### src/rtl/fifo_arb_pkg.sv
// Shared types and constants for the FIFO-side arbiters (write arbiter, read scheduler).
// No logic here: state encodings, default sizing and a constant-evaluable clog2.
package fifo_arb_pkg;

   typedef enum logic {
      ST_IDLE  = 1'b0,
      ST_BURST = 1'b1
   } arb_state_t;

   localparam int DEF_NREQ     = 4;
   localparam int DEF_DATALEN  = 8;
   localparam int DEF_BURSTLEN = 4;

   function automatic int clog2(input int n);
      int r;
      r = 0;
      while ((1 << r) < n) begin
         r = r + 1;
      end
      return r;
   endfunction

endpackage

### src/rtl/rr_pick.sv
// Rotating-priority picker: first set req bit after last_id, wrapping modulo NREQ.
// Purely combinational; no backpressure of its own.
module rr_pick
   import fifo_arb_pkg::*;
#(
   parameter int NREQ = DEF_NREQ,
   parameter int IDW  = clog2(NREQ)
) (
   input  logic [NREQ-1:0] req,
   input  logic [IDW-1:0]  last_id,
   output logic            any,
   output logic [IDW-1:0]  pick_id
);

   logic [IDW-1:0] idx;

   // Scan from farthest to nearest so the nearest candidate is written last and wins.
   always_comb begin
      any     = 1'b0;
      pick_id = '0;
      idx     = '0;
      for (int k = NREQ; k >= 1; k--) begin
         idx = IDW'((int'(last_id) + k) % NREQ);
         if (req[idx]) begin
            any     = 1'b1;
            pick_id = idx;
         end
      end
   end

endmodule

### src/rtl/fifo_wr_arbiter.sv
// Round-robin burst arbiter sharing one FIFO write port; grant one cycle after request seen in IDLE.
// Backpressure: wfull holds the current grant (no write, no accept) and never releases it.
module fifo_wr_arbiter
   import fifo_arb_pkg::*;
#(
   parameter int NREQ     = DEF_NREQ,
   parameter int DATALEN  = DEF_DATALEN,
   parameter int BURSTLEN = DEF_BURSTLEN
) (
   input  logic                       clk,
   input  logic                       rst,
   input  logic [NREQ-1:0]            req_valid,
   input  logic [NREQ*DATALEN-1:0]    req_data,
   output logic [NREQ-1:0]            req_ready,
   input  logic                       wfull,
   output logic                       winc,
   output logic [DATALEN-1:0]         wdata,
   output logic [NREQ-1:0]            grant,
   output logic [clog2(NREQ)-1:0]     grant_id,
   output logic                       busy
);

   localparam int IDW = clog2(NREQ);
   localparam int CW  = (clog2(BURSTLEN) > 0) ? clog2(BURSTLEN) : 1;

   arb_state_t          state;
   logic [CW-1:0]       burst_cnt;
   logic [IDW-1:0]      last_id;

   logic                pick_any;
   logic [IDW-1:0]      pick_id;
   logic [NREQ-1:0]     pick_oh;
   logic                xfer;
   logic                burst_last;
   logic [DATALEN-1:0]  req_slice [NREQ];

   for (genvar i = 0; i < NREQ; i++) begin : g_slice
      assign req_slice[i] = req_data[i*DATALEN +: DATALEN];
   end

   rr_pick #(
      .NREQ (NREQ),
      .IDW  (IDW)
   ) u_pick (
      .req     (req_valid),
      .last_id (last_id),
      .any     (pick_any),
      .pick_id (pick_id)
   );

   assign pick_oh    = {{(NREQ-1){1'b0}}, 1'b1} << pick_id;
   assign burst_last = (burst_cnt == CW'(BURSTLEN - 1));
   assign busy       = (state == ST_BURST);

   // rst gates the strobe so an aborted burst never writes on the reset edge.
   always_comb begin
      xfer      = (state == ST_BURST) && req_valid[grant_id] && !wfull && !rst;
      winc      = xfer;
      req_ready = xfer ? grant : '0;
      wdata     = xfer ? req_slice[grant_id] : '0;
   end

   always_ff @(posedge clk) begin
      if (rst) begin
         state     <= ST_IDLE;
         grant     <= '0;
         grant_id  <= '0;
         burst_cnt <= '0;
         last_id   <= IDW'(NREQ - 1);
      end else begin
         case (state)
            ST_IDLE: begin
               if (pick_any) begin
                  state     <= ST_BURST;
                  grant     <= pick_oh;
                  grant_id  <= pick_id;
                  burst_cnt <= '0;
               end
            end
            ST_BURST: begin
               if (!req_valid[grant_id]) begin
                  state   <= ST_IDLE;
                  grant   <= '0;
                  last_id <= grant_id;
               end else if (xfer) begin
                  burst_cnt <= burst_cnt + 1'b1;
                  if (burst_last) begin
                     state   <= ST_IDLE;
                     grant   <= '0;
                     last_id <= grant_id;
                  end
               end
            end
            default: begin
               state <= ST_IDLE;
               grant <= '0;
            end
         endcase
      end
   end

endmodule
### config.mk
export PLATFORM = asap7
export DESIGN_NAME = fifo_wr_arbiter
export DESIGN_NICKNAME = d
export VERILOG_FILES = /design/src/rtl/fifo_arb_pkg.sv /design/src/rtl/rr_pick.sv /design/src/rtl/fifo_wr_arbiter.sv
export SDC_FILE = /design/constraint.sdc
export NUM_CORES = 1
export LEC_CHECK = 0
export ABC_AREA = 0
export CAP_MARGIN = 20
export CORE_MARGIN = 1
export CORE_UTILIZATION = 46
export CORNER = TC
export DETAILED_ROUTE_END_ITERATION = 7
export DONT_BUFFER_PORTS = 1
export SLEW_MARGIN = 30
export SYNTH_ARGS = -nofsm -noshare
export SYNTH_HDL_FRONTEND = slang
export SYNTH_SLANG_ARGS = --single-unit
### constraint.sdc
# times in ps, capacitances in fF
create_clock -name clk -period 310 [get_ports clk]
set_input_delay 62 -clock clk [delete_from_list [all_inputs] [get_ports clk]]
set_output_delay 62 -clock clk [all_outputs]
set_load 2 [all_outputs]
Yosys cells after proc, flatten, opt, wreduce, memory -nomap -nowiden
Index checks and enable logic that the tools add are counted.
{ "op_classes": {"add_sub_neg": 5, "n_lt_le_gt_ge": 6, "eq_ne": 8, "n_shift": 1, "n_mux": 40, "bitwise_logic": 2, "reduce_logical": 9} }
{ "op_table": {"columns": ["cell", "count"], "rows": [
  ["$mux W8", 3],
  ["$mux W2", 10],
  ["$mux W4", 5],
  ["$bmux W8 S2", 1],
  ["$lt A2 B3 Y1 const B", 5],
  ["$mux W1", 13],
  ["$bmux W1 S2", 5],
  ["$reduce_and A3 Y1", 3],
  ["$ne A2 B2 Y1 const B", 4],
  ["$pmux W4 S2", 1],
  ["$add A2 B1 Y2 const B", 3],
  ["$ne A3 B3 Y1 const B", 2],
  ["$add A2 B2 Y2 const B", 2],
  ["$pmux W2 S2", 1],
  ["$shl A1 B2 Y4 const A", 1],
  ["$ge A3 B3 Y1 const B", 1],
  ["$logic_and A1 B1 Y1", 3],
  ["$not A2 Y3", 1],
  ["$eq A2 B2 Y1 const B", 1],
  ["$logic_not A1 Y1", 2],
  ["$ne A2 B1 Y1 const B", 1],
  ["$pmux W1 S2", 1],
  ["$reduce_and A2 Y1", 1],
  ["$not A1 Y1", 1]
]} }
{ "totals": {"ff_bits": 11, "input_bits": 39, "output_inout_bits": 20, "elab_cells": 76} }

Logic depth before layout (Yosys ltp)
Gate-level depths: netlist (run 1).
{ "logic_depth": {"word_depth": 10, "ltp_mapped": 6, "depth_no_buf": 6} }

Modules after synthesis
A second synthesis (run 1) with hierarchy kept.
{ "unflattened": {"cells_unflattened": 147, "area_unflattened_um2": 15.440} }
{ "modules_own_cells": {"columns": ["mod", "instances", "cells_per_inst", "area_per_inst_um2", "seq_area_each_um2"], "rows": [
  ["fifo_wr_arbiter", 1, 131, 14.143, 3.208],
  ["rr_pick", 1, 16, 1.298, 0.000]
]} }

Worst setup path before layout (run 1)
Ideal clock, no wire load.
{ "synth_path": {"path_kind": "reg2out", "from": "reg grant_id[0]", "to": "out wdata[3]", "t_arrival_ps": 230.1, "t_required_ps": 248.0, "setup_slack_ps": 17.9, "path_stages_with_launch": 7, "path_buffers": 2, "cell_sequence": "DFFHQNx1 BUFx4f OA211x2 OR3x2 INVx3 BUFx12f OA211x2"} }
{ "synth_between": {"elab_chain_len": 6, "elab_cells_between_ends": 10, "classes_between": "mux (6); bitwise (1); reduce/logical (3)"} }
{ "synth_rtl": {"columns": ["item", "line_no", "rtl"], "rows": [
  ["start: declaration", "fifo_wr_arbiter.sv:19", "output logic [clog2(NREQ)-1:0] grant_id,"],
  ["start signal: assignment", "fifo_wr_arbiter.sv:76", "grant_id <= pick_id;"],
  ["$bmux W1 S2", "fifo_wr_arbiter.sv:57", "xfer = (state == ST_BURST) && req_valid[grant_id] && !wfull && !rst;"],
  ["$mux W1 (not written as such)", "fifo_wr_arbiter.sv:57", null],
  ["$logic_and A1 B1 Y1 (3 in series)", "fifo_wr_arbiter.sv:57", null],
  ["net winc", "fifo_wr_arbiter.sv:16", "output logic winc,"],
  ["$mux W8", "fifo_wr_arbiter.sv:60", "wdata = xfer ? req_slice[grant_id] : '0;"],
  ["end: declaration", "fifo_wr_arbiter.sv:17", "output logic [DATALEN-1:0] wdata,"]
]} }
The timed path passes the listed nets, and every way through them passes these cells. The select of a mux whose other input is x is not followed.

Worst setup path after layout (run 1)
{ "layout_path": {"from": "reg grant_id[0]", "to": "out wdata[3]"} }
{ "layout_between": {"elab_chain_len": 6, "elab_cells_between_ends": 10, "classes_between": "mux (6); bitwise (1); reduce/logical (3)"} }
{ "layout_rtl": {"columns": ["item", "line_no"], "rows": [
  ["$bmux W1 S2", "fifo_wr_arbiter.sv:57"],
  ["$mux W1 (not written as such)", "fifo_wr_arbiter.sv:57"],
  ["$logic_and A1 B1 Y1 (3 in series)", "fifo_wr_arbiter.sv:57"],
  ["$mux W8 *", "fifo_wr_arbiter.sv:60"]
]} }
Mark *: on every way between the ends. The rest lies on a longest branch, timed or not. The select of a mux whose other input is x is not followed.

==> metrics.md, run 1 <==
| Metric | Value |
|---|---|
| CTS Buf Count | `3` |
| 1st-iter DRT viols | `32` |
| YS warnings | `1` |
| Final Hold Fails | `0` |
| Area of the core | `between 30 and 40 um^2` |
| Share of total power in combinational logic | `0.446` |
| Critical path class | `reg2out` |
| # placed instances | `180` |
| Reg2Reg Depth | `6` |
| Clock Skew | `approximately 3.3 ps` |
| Number of fill cells | `192` |
| Setup crit end kind | `output pin` |
| Multi-input gate area | `roughly 11 um^2` |
| Hold path depth | `1` |
| Post-Syn Nets | `roughly 180` |
| Final setup violation count | `13` |
| CTS Sinks | `11` |
| Sequential power share | `0.360` |
| Die X | `a little under 8 um` |
| Dpl cell area | `between 15 and 20 um^2` |
| Largest net degree at the start of global routing | `15` |
| Number of global-route vias before repair | `between 1000 and 1500` |
| # DRC | `0` |
| DP HPWL | `about 280 um` |
| Starting Density | `0.474` |
| Post-place setup slack | `11.4 ps` |
| Num ports | `just under 60` |
| Post-synth cell types | `32` |
| Count of pins over their slew limit | `0` |
| Min-delay worst type | `in2reg` |
| RSZ-0062 raised after global routing | `true` |
| Mapped cell area | `~16 um^2` |
| Grt total ovfl | `0` |
| Routed vias/inst | `6.68` |
| Pwr Density | `8150 nW/um^2` |
| VDD IR-drop max | `3490 uV` |
| Global Route Usage Sum | `0.0675` |
| Crit path max fanout | `8` |
| Die span in y | `a little under 8 um` |
| Storage cell area | `roughly 3.2 um^2` |
| Syn avg cell area | `between 0.1 and 0.15 um^2` |
| RePlAce Congestion | `a little over 0.5` |
| Internal Power | `between 90 and 100 uW` |
| Fmax | `roughly 3000 MHz` |
| Drt pass-1 iters | `3` |
| Register area share after synthesis | `0.206` |
| Fraction of layout cells with a size suffix above 1 | `0.527` |
| Synth-to-layout area growth | `11.9%` |
| Worst-case clock buffer depth | `2` |
| Finished Layout Cells | `190` |
| Number of diodes | `0` |
| Switch Pwr | `between 40 and 50 uW` |
| Avg WL per Cell | `~1.8 um` |
| IO Port Bufs | `0` |
| Final nets | `between 150 and 200` |
| Tcrit/Tclk final | `1.05` |
| Failing checks | `negative setup slack` |
| DR vias | `between 1000 and 1500` |
| Synth Register Bits | `11` |
| Max-cap violations | `0` |
| CTS tree | `built` |
| Depth of the CTS H-tree | `1` |
| Clock power frac | `0.194` |
| Post-synthesis cell count | `140` |
| Worst Tran Pin Value | `around 46 ps` |
| Clock Tree Root | `BUFx2` |
| Slew Limit Headroom | `0.857` |
| Final setup margin | `-16.4 ps` |
| First-pass GRT wire length | `524 um` |
| Pleak | `about 16 nW` |
| Startpoint Class | `register` |
| Clk Latency, worst-skew pair | `between 40 and 50 ps` |
| Critical Path AT | `264 ps` |
| Sw frac | `0.330` |
| Die footprint | `~60 um^2` |
| Final core occ | `0.531` |
| Pwr Total | `between 100 and 150 uW` |
| Clk slew on worst S/H paths | `23 ps` |
| Final WL | `approximately 340 um` |
| Final ANT Viol Nets | `0` |
| Site Rows | `21` |
| Worst Path Required | `about 250 ps` |
| Flop2flop setup slack | `about 55 ps` |
| Final Cell Area | `about 17 um^2` |
| Status | `complete, but fails checks` |
| Final min period | `between 300 and 400 ps` |
-- Yosys cell counts --
cell type,instances,area share
NAND3x1,2,0.021
DFFHQNx1,11,0.21
INVx3,1,0.0047
OA21x2,2,0.013
OR4x1,3,0.020
INVx1,15,0.042
AOI21x1,2,0.015
NOR2x1,1,0.0056
BUFx12f,1,0.017
BUFx6f,3,0.028
INVx5,1,0.0066
BUFx4f,1,0.0075
BUFx2,3,0.014
OR2x2,10,0.056
OA31x2,1,0.014
AND4x2,1,0.0075
AO32x1,1,0.0075
NAND2x1,7,0.039
AND4x1,1,0.0066
OR4x2,2,0.015
AND5x1,1,0.0075
AO22x1,1,0.0084
OR2x4,3,0.023
AND2x2,22,0.12
AO33x2,3,0.028
OR3x1,2,0.011
NOR3x1,1,0.010
AO21x1,23,0.13
NOR2x2,1,0.0094
OR3x2,1,0.0066
AND3x1,1,0.0056
OA211x2,12,0.090
-- layout by cell type (no fill, tap or decap), drive strengths merged --
| cell | n |
|---|---|
| DFFHQN | 11 |
| OR4 | 5 |
| NAND2 | 7 |
| NOR2 | 2 |
| AO22 | 1 |
| AO32 | 1 |
| AND4 | 2 |
| OA211 | 12 |
| AO21 | 23 |
| AND5 | 1 |
| AND2 | 22 |
| AOI21 | 2 |
| OA31 | 1 |
| NAND3 | 2 |
| INV | 18 |
| AND3 | 1 |
| NOR3 | 1 |
| OR3 | 3 |
| OR2 | 13 |
| BUF | 15 |
| OA21 | 2 |
| AO33 | 3 |
-- critical path: stages (launching register included) --
cell and delay (ps):
DFFHQNx2 74, NAND2x1 13, OA211x2 40, OR3x2 47
INVx4 15, OA211x2 33
-- cell type report --
type | count | area share
Clock buffer | 4 | 0.0168
Inverter | 17 | 0.0495
Multi-Input combinational cell | 104 | 0.615
Sequential cell | 11 | 0.185
Tap cell | 42 | 0.0704
Timing Repair Buffer | 11 | 0.0587
Timing Repair inverter | 1 | 0.00419
-- sequential cells by signal (all words and copies together), names as in the netlist --
register / flops
burst_cnt: 2
last_id: 2
grant: 4
busy: 1
grant_id: 2
-- stage by stage --
stage / setup TNS, ps / hold slack, ps
2_1_floorplan: 0 / 63.0
3_3_place_gp: 0 / 57.8
3_5_place_dp: 0 / 58.3
4_1_cts: -210 / 10.1
5_1_grt: -313 / 8.47
6_report: -188 / 11.0
-- kinds of logic after synthesis --
group	synth area share
simple gates	0.368
compound gates	0.306
buf+inv	0.120
flops	0.206
-- timing repair --
action,CTS,global route
pin swaps,9,4
gates cloned,1,0
hold buffers,0,0
resized for setup,9,0
setup buffers,4,1
setup endpoints to repair,13,13
-- power groups by stage --
stage | clock network [mW] | registers, mW | logic (mW)
floorplan | 0 | 0.0519 | 0.0578
global placement | 0 | 0.0530 | 0.0583
detailed placement | 0 | 0.0531 | 0.0587
CTS | 0.0282 | 0.0513 | 0.0626
global route | 0.0300 | 0.0512 | 0.0662
finish | 0.0275 | 0.0510 | 0.0632
-- worst paths after layout --
kind	from	endpoint
min reg2reg	burst_cnt[0]	burst_cnt[0]
max reg2reg	grant_id[0]	grant[1]
min	rst	busy
max	grant_id[0]	wdata[3]
-- metal layers --
metal  GRT usage  vias up  routed length (um)
M7             0        -                   0
M6             0        0                   0
M5        0.0346        0                  44
M4        0.0479       44                  42
M3         0.119       92                 134
M2         0.134      630                 118
M1             -      504                   -
No activity file was read; power rests on OpenSTA's default activity.
==> run 2: changes to the inputs <==
- ABC_AREA: 0 -> 1
==> metrics.md, run 2 <==
| Metric | Value |
|---|---|
| Crit path max fanout | `13 (was 8)` |
| CTS Sinks | `11 (unchanged)` |
| Die footprint | `69.8 um^2 (was 61.0 um^2)` |
| Status | `complete, but fails checks (unchanged)` |
| YS warnings | `1 (unchanged)` |
| Clock Skew | `3.42 ps (was 3.29 ps)` |
| Avg WL per Cell | `1.69 um (was 1.78 um)` |
| DR vias | `1394 (was 1270)` |
| Post-synth cell types | `27 (was 32)` |
| Tcrit/Tclk final | `1.02 (was 1.05)` |
| Pleak | `18.5 nW (was 16.1 nW)` |
| Internal Power | `178 uW (was 95.0 uW)` |
| CTS tree | `built (unchanged)` |
| Register area share after synthesis | `0.173 (was 0.206)` |
| Share of total power in combinational logic | `0.673 (was 0.446)` |
| Final setup violation count | `13 (unchanged)` |
| Switch Pwr | `142 uW (was 46.7 uW)` |
| Min-delay worst type | `in2reg (unchanged)` |
| Num ports | `59 (unchanged)` |
| Final nets | `218 (was 188)` |
| Clock Tree Root | `BUFx2 (unchanged)` |
| Number of diodes | `0 (unchanged)` |
| 1st-iter DRT viols | `11 (was 32)` |
| Yosys top cell by area | `OA21x2 (was DFFHQNx1)` |
| First-pass GRT wire length | `594 um (was 524 um)` |
| Fmax | `3170 MHz (was 3060 MHz)` |
| Setup TNS | `-60.1 ps (was -188 ps)` |
| Finished Layout Cells | `224 (was 190)` |
| Max reg flops | `4 (unchanged)` |
| Number of global-route vias before repair | `1386 (was 1282)` |
| M3 wire length | `163 um (was 134 um)` |
| Max-cap violations | `0 (unchanged)` |
| Final Hold Fails | `0 (unchanged)` |
| Mapped cell area | `18.6 um^2 (was 15.5 um^2)` |
| CTS Hold Buffers Added | `0 (unchanged)` |
| Count of pins over their slew limit | `0 (unchanged)` |
| Depth of the CTS H-tree | `1 (unchanged)` |
| Worst Path Required | `248 ps (about the same)` |
| Critical path class | `reg2out (unchanged)` |
| Routed vias/inst | `6.22 (was 6.68)` |
| Count leader, synth | `OA21x2 (was AO21x1)` |
| Post-Syn Nets | `210 (was 179)` |
| Syn avg cell area | `0.109 um^2 (was 0.111 um^2)` |
| RePlAce Congestion | `0.485 (was 0.518)` |
| Final WL | `379 um (was 338 um)` |
| Post-synthesis cell count | `171 (was 140)` |
| Drt pass-1 iters | `2 (was 3)` |
| Site Rows | `23 (was 21)` |
| Pwr Total | `319 uW (was 142 uW)` |
| Grt total ovfl | `0 (unchanged)` |
| WL M4 | `38 um (was 42 um)` |
| Sw frac | `0.444 (was 0.330)` |
| DP HPWL | `325 um (was 276 um)` |
| Failing checks | `negative setup slack (unchanged)` |
| Die X | `8.36 um (was 7.81 um)` |
| Area of the core | `39.2 um^2 (was 32.8 um^2)` |
| VDD IR-drop max | `3930 uV (was 3490 uV)` |
| Fraction of layout cells with a size suffix above 1 | `0.466 (was 0.527)` |
| Synth top area cells | `OA21x2, DFFHQNx1, NAND2x1 (was DFFHQNx1, AO21x1, AND2x2)` |
| Largest Register | `grant (unchanged)` |
| Storage cell area | `3.21 um^2 (was 3.22 um^2)` |
| WL M2 | `133 um (was 118 um)` |
| CTS Buf Count | `3 (unchanged)` |
| Clk Latency, worst-skew pair | `42 ps (was 41 ps)` |
| Synth-to-layout area growth | `11.1% (was 11.9%)` |
| Clk slew on worst S/H paths | `25 ps (was 23 ps)` |
| Sequential power share | `0.205 (was 0.360)` |
| Slew Limit Headroom | `0.818 (was 0.857)` |
| RSZ-0062 raised after global routing | `true (unchanged)` |
| Final ANT Viol Nets | `0 (unchanged)` |
| Pwr Density | `15500 nW/um^2 (was 8150 nW/um^2)` |
| Critical Path AT | `254 ps (was 264 ps)` |
| Worst Tran Pin Value | `58.4 ps (was 45.8 ps)` |
| Global Route Usage Sum | `0.0678 (was 0.0675)` |
| Async S/R FF share, synth | `0 (unchanged)` |
| Post-synth top cells | `OA21x2, NAND2x1, INVx1 (was AO21x1, AND2x2, INVx1)` |
| Number of fill cells | `225 (was 192)` |
| Ys flop type | `DFFHQNx1 (unchanged)` |
| Final min period | `316 ps (was 326 ps)` |
| Setup crit end kind | `output pin (unchanged)` |
| Startpoint Class | `register (unchanged)` |
| Worst-case clock buffer depth | `2 (unchanged)` |
| Post-place setup slack | `23.4 ps (was 11.4 ps)` |
| Yosys top cell area share | `0.247 (was 0.206)` |
| IO Port Bufs | `0 (unchanged)` |
| Final setup margin | `-5.74 ps (was -16.4 ps)` |
| Die span in y | `8.36 um (was 7.81 um)` |
| Clock power frac | `0.122 (was 0.194)` |
| Commonest non-fill, non-tap cell in the layout | `OA21x2 (was AO21x1)` |
| # placed instances | `218 (was 180)` |
| # DRC | `0 (unchanged)` |
| Most frequent cells in the layout | `OA21x2, NAND2x1, INVx1, AOI21x1, NOR2x1 (was AO21x1, AND2x2, INVx1, OA211x2)` |
| Largest net degree at the start of global routing | `19 (was 15)` |
| Multi-input gate area | `13.3 um^2 (was 10.7 um^2)` |
| Synth Register Bits | `11 (unchanged)` |
| Starting Density | `0.474 (about the same)` |
==> run 2: cell count changes after synthesis, sizes merged, moves of 12 or more <==
cell   change
NOR2      +12
AND2      -13
OA21      +43
AOI21     +12
AO21      -21
NAND2     +17
OR2       -12
==> run 2: area by class of cell <==
class                      instances  share of cell area
clock buffer                       4              0.0205
inverter                          23              0.0579
multi-input combinational        128               0.645
sequential                        11               0.155
tap                               46              0.0650
timing repair buffer              12              0.0565
==> run 2: per-layer routing <==
| layer | GRT usage | vias up | part of all wire |
|---|---|---|---|
| M1 | - | 575 | - |
| M2 | 0.133 | 694 | 0.35 |
| M3 | 0.135 | 93 | 0.43 |
| M4 | 0.0181 | 32 | 0.10 |
| M5 | 0.0483 | 0 | 0.11 |
| M6 | 0 | 0 | 0 |
| M7 | 0 | - | 0 |
==> run 2: worst max-delay path: stages, from the launching register on <==
cell,delay (ps)
DFFHQNx1,74
INVx3,17
NAND2x1,15
AOI21x1,15
OAI21x1,20
NOR2x1,18
BUFx6f,26
AND2x2,25
==> run 2: logic make-up (layout without fill, tap and decap cells) <==
kind of cell,Yosys count,after routing,synth area share
xor gates and xnor gates,2,2,0.0173
and+or+nand+nor,51,51,0.257
DFF,11,11,0.173
AOI/OAI and AO/OA,75,75,0.442
buffers and inverters,32,39,0.111
==> run 2: repair_timing <==
item / in CTS / in global routing
setup endpoints to repair: 13 / 13
resized for setup: 2 / 0
pin swaps: 1 / 1
setup buffers: 2 / 0
==> run 2: worst paths after layout <==
| path | startpoint | endpoint | slack (ps) | cells past startpoint |
|---|---|---|---|---|
| max | grant_id[0] | req_ready[2] | -6 | 7 |
| min | rst | grant[3] | 8 | 1 |
| max reg2reg | last_id[0] | grant[0] | 29 | 11 |
| min reg2reg | burst_cnt[1] | burst_cnt[1] | 67 | 2 |
==> run 2: power groups by stage <==
stage	sequential (mW)	combinational (mW)	clock, mW
2_1_floorplan	0.0658	0.199	0
3_3_place_gp	0.0674	0.211	0
3_5_place_dp	0.0676	0.214	0
4_1_cts	0.0657	0.217	0.0394
5_1_grt	0.0661	0.226	0.0408
6_report	0.0655	0.215	0.0391
==> run 2: through the flow <==
step | utilization | hold slack (ps) | instance area, um^2
after global placement | 0.509 | 57.6 | 20.0
after CTS | 0.526 | 8.18 | 20.6
after global routing | 0.526 | 6.81 | 20.6
final | 0.526 | 8.20 | 20.6
after floorplan | - | 64.6 | 18.6
after detailed placement | 0.509 | 57.6 | 20.0
==> run 3: changes to the inputs <==
- clock period: 310 -> 320 ps (I/O delays scaled with it)
==> metrics.md, run 3 (synthesized netlist as in run 2, its figures left out) <==
| Metric | Value |
|---|---|
| Status | `finished clean (was complete, but fails checks)` |
| Critical Path AT | `255 ps (was 254 ps)` |
| Post-place setup slack | `27.9 ps (was 23.4 ps)` |
| VDD IR-drop max | `3940 uV (was 3930 uV)` |
| Pwr Total | `309 uW (was 319 uW)` |
| DR vias | `1440 (was 1394)` |
| Hold Path End | `grant[3] (unchanged)` |
| Cell-by-cell trace of the critical path | `INVx3 -> NAND2x1 -> AOI21x1 -> OAI21x1 -> NOR2x1 -> BUFx6f -> AND2x2 (unchanged)` |
| Flop2flop setup slack | `25 ps (was 29 ps)` |
| Startpoint Class | `register (unchanged)` |
| Grt total ovfl | `0 (unchanged)` |
| CTS tree | `built (unchanged)` |
| Storage cell area | `3.21 um^2 (unchanged)` |
| Pleak | `18.6 nW (was 18.5 nW)` |
| Final setup violation count | `0 (was 13)` |
| Max reg flops | `4 (unchanged)` |
| Worst Tran Pin Value | `57.8 ps (was 58.4 ps)` |
| Hold_sp | `rst (unchanged)` |
| IO Port Bufs | `0 (unchanged)` |
| 1st-iter DRT viols | `5 (was 11)` |
| Max-cap violations | `0 (unchanged)` |
| Pwr Density | `15000 nW/um^2 (was 15500 nW/um^2)` |
| Clock Skew | `3.59 ps (was 3.42 ps)` |
| Final Cell Area | `20.7 um^2 (was 20.6 um^2)` |
| Dpl cell area | `19.8 um^2 (was 20.0 um^2)` |
| Area of the core | `39.2 um^2 (unchanged)` |
| Reg2Reg Depth | `12 (was 11)` |
| Crit path buf inv count | `2 (unchanged)` |
| Site Rows | `23 (unchanged)` |
| RSZ-0062 raised after global routing | `true (unchanged)` |
| Avg WL per Cell | `1.69 um (about the same)` |
| Multi-input gate area | `13.3 um^2 (unchanged)` |
| Drt pass-1 iters | `2 (unchanged)` |
| CTS Hold Buffers Added | `0 (unchanged)` |
| Worst Path Required | `256 ps (was 248 ps)` |
| Most frequent cells in the layout | `OA21x2, NAND2x1, INVx1, AOI21x1, NOR2x1 (unchanged)` |
| Final WL | `380 um (was 379 um)` |
| Die X | `8.36 um (unchanged)` |
| Num ports | `59 (unchanged)` |
| Slowest cell on crit path | `DFFHQNx1 (unchanged)` |
| Min-delay worst type | `in2reg (unchanged)` |
| Number of global-route vias before repair | `1433 (was 1386)` |
| RR Endpoint | `burst_cnt[1] (was grant[0])` |
| Commonest non-fill, non-tap cell in the layout | `OA21x2 (unchanged)` |
| Final nets | `219 (was 218)` |
| Starting Density | `0.474 (unchanged)` |
| Final setup margin | `1.02 ps (was -5.74 ps)` |
| Die footprint | `69.8 um^2 (unchanged)` |
| Count of pins over their slew limit | `0 (unchanged)` |
| Fmax | `approximately 3100 MHz` |
| # DRC | `0 (unchanged)` |
| Critical path class | `reg2out (unchanged)` |
| Largest Register | `grant (unchanged)` |
| Slowest Stage Delay on Critical Path | `74 ps (about the same)` |
| DP HPWL | `324 um (was 325 um)` |
| Hold path depth | `1 (unchanged)` |
| Number of fill cells | `211 (was 225)` |
| CTS Sinks | `11 (unchanged)` |
| First-pass GRT wire length | `604 um (was 594 um)` |
| Routed vias/inst | `6.40 (was 6.22)` |
| Final ANT Viol Nets | `0 (unchanged)` |
| Setup crit end kind | `output pin (unchanged)` |
| Clk Latency, worst-skew pair | `42 ps (about the same)` |
| RePlAce Congestion | `0.488 (was 0.485)` |
| Depth of the CTS H-tree | `1 (unchanged)` |
| Global Route Usage Sum | `0.0685 (was 0.0678)` |
| Die span in y | `8.36 um (unchanged)` |
| Worst-case clock buffer depth | `2 (unchanged)` |
| CTS Buf Count | `3 (unchanged)` |
| Final Hold Fails | `0 (unchanged)` |
| Slew Limit Headroom | `0.819 (was 0.818)` |
| Clock Tree Root | `BUFx2 (unchanged)` |
| FF-to-FF Start | `grant_id[0] (was last_id[0])` |
| Largest net degree at the start of global routing | `19 (unchanged)` |
| Number of diodes | `0 (unchanged)` |
| Clk slew on worst S/H paths | `25 ps (about the same)` |
| Largest delay share family, worst path | `flip-flops (unchanged)` |
| Final min period | `~320 ps` |
| Tcrit/Tclk final | `0.997` |
| Synth-to-layout area growth | `11.2% (was 11.1%)` |
| Fraction of layout cells with a size suffix above 1 | `0.469 (was 0.466)` |
| Crit path max fanout | `13 (unchanged)` |
[run 3: worst reg2reg max path: stages (launching register included)]
cell and delay (ps):
DFFHQNx1 72, INVx3 20, NAND2x1 13, AOI21x1 18
OAI21x1 16, NOR2x1 18, BUFx3 21, BUFx3 17
INVx1 12, NAND2x1 20, INVx1 17, OAI21x1 14
AND3x1 27
[run 3: metrics by stage]
step	TNS, ps	std cells	utilization	hold slack, ps
2_1_floorplan	0	171	-	64.6
3_3_place_gp	0	217	0.506	59.5
3_5_place_dp	0	217	0.506	59.4
4_1_cts	0	224	0.525	9.07
5_1_grt	-107	225	0.527	7.35
6_report	0	225	0.527	9.83
[run 3: final cells by class]
class | count | share of cell area
clock buffer | 4 | 0.0205
sequential | 11 | 0.155
tap | 46 | 0.0649
timing repair buffer | 13 | 0.0578
multi-input combinational | 128 | 0.644
inverter | 23 | 0.0578
[run 3: worst max-delay path by stage]
stage	startpoint	end	slack [ps]	cells past startpoint
3_3_place_gp	last_id[0]	grant_id[0]	31	9
6_report	grant_id[0]	req_ready[2]	1	7
3_5_place_dp	last_id[0]	grant[0]	28	10
5_1_grt	grant_id[0]	req_ready[2]	-10	7
4_1_cts	grant_id[0]	req_ready[2]	1	7
2_1_floorplan	grant_id[0]	wdata[0]	35	8
[run 3: timing repair]
item | in CTS | in global routing
gates resized for setup | 2 | 0
gates cloned | 0 | 0
endpoints found under the setup margin | 13 | 13
pin swaps | 1 | 1
setup buffers | 3 | 1
[run 3: layer usage]
layer	GRT usage	up-vias	wire, um
M5	0.0476	0	45
M7	0	-	0
M6	0	0	0
M2	0.144	737	131
M1	-	577	-
M3	0.129	94	161
M4	0.0169	32	42
[run 3: power breakdown]
group	switching (mW)	total, mW	leakage, nW	internal (mW)
clock network	0.0155	0.0381	0.512	0.0226
logic	0.115	0.208	15.6	0.0923
registers	0.00675	0.0633	2.45	0.0566
total	0.138	0.309	18.6	0.172
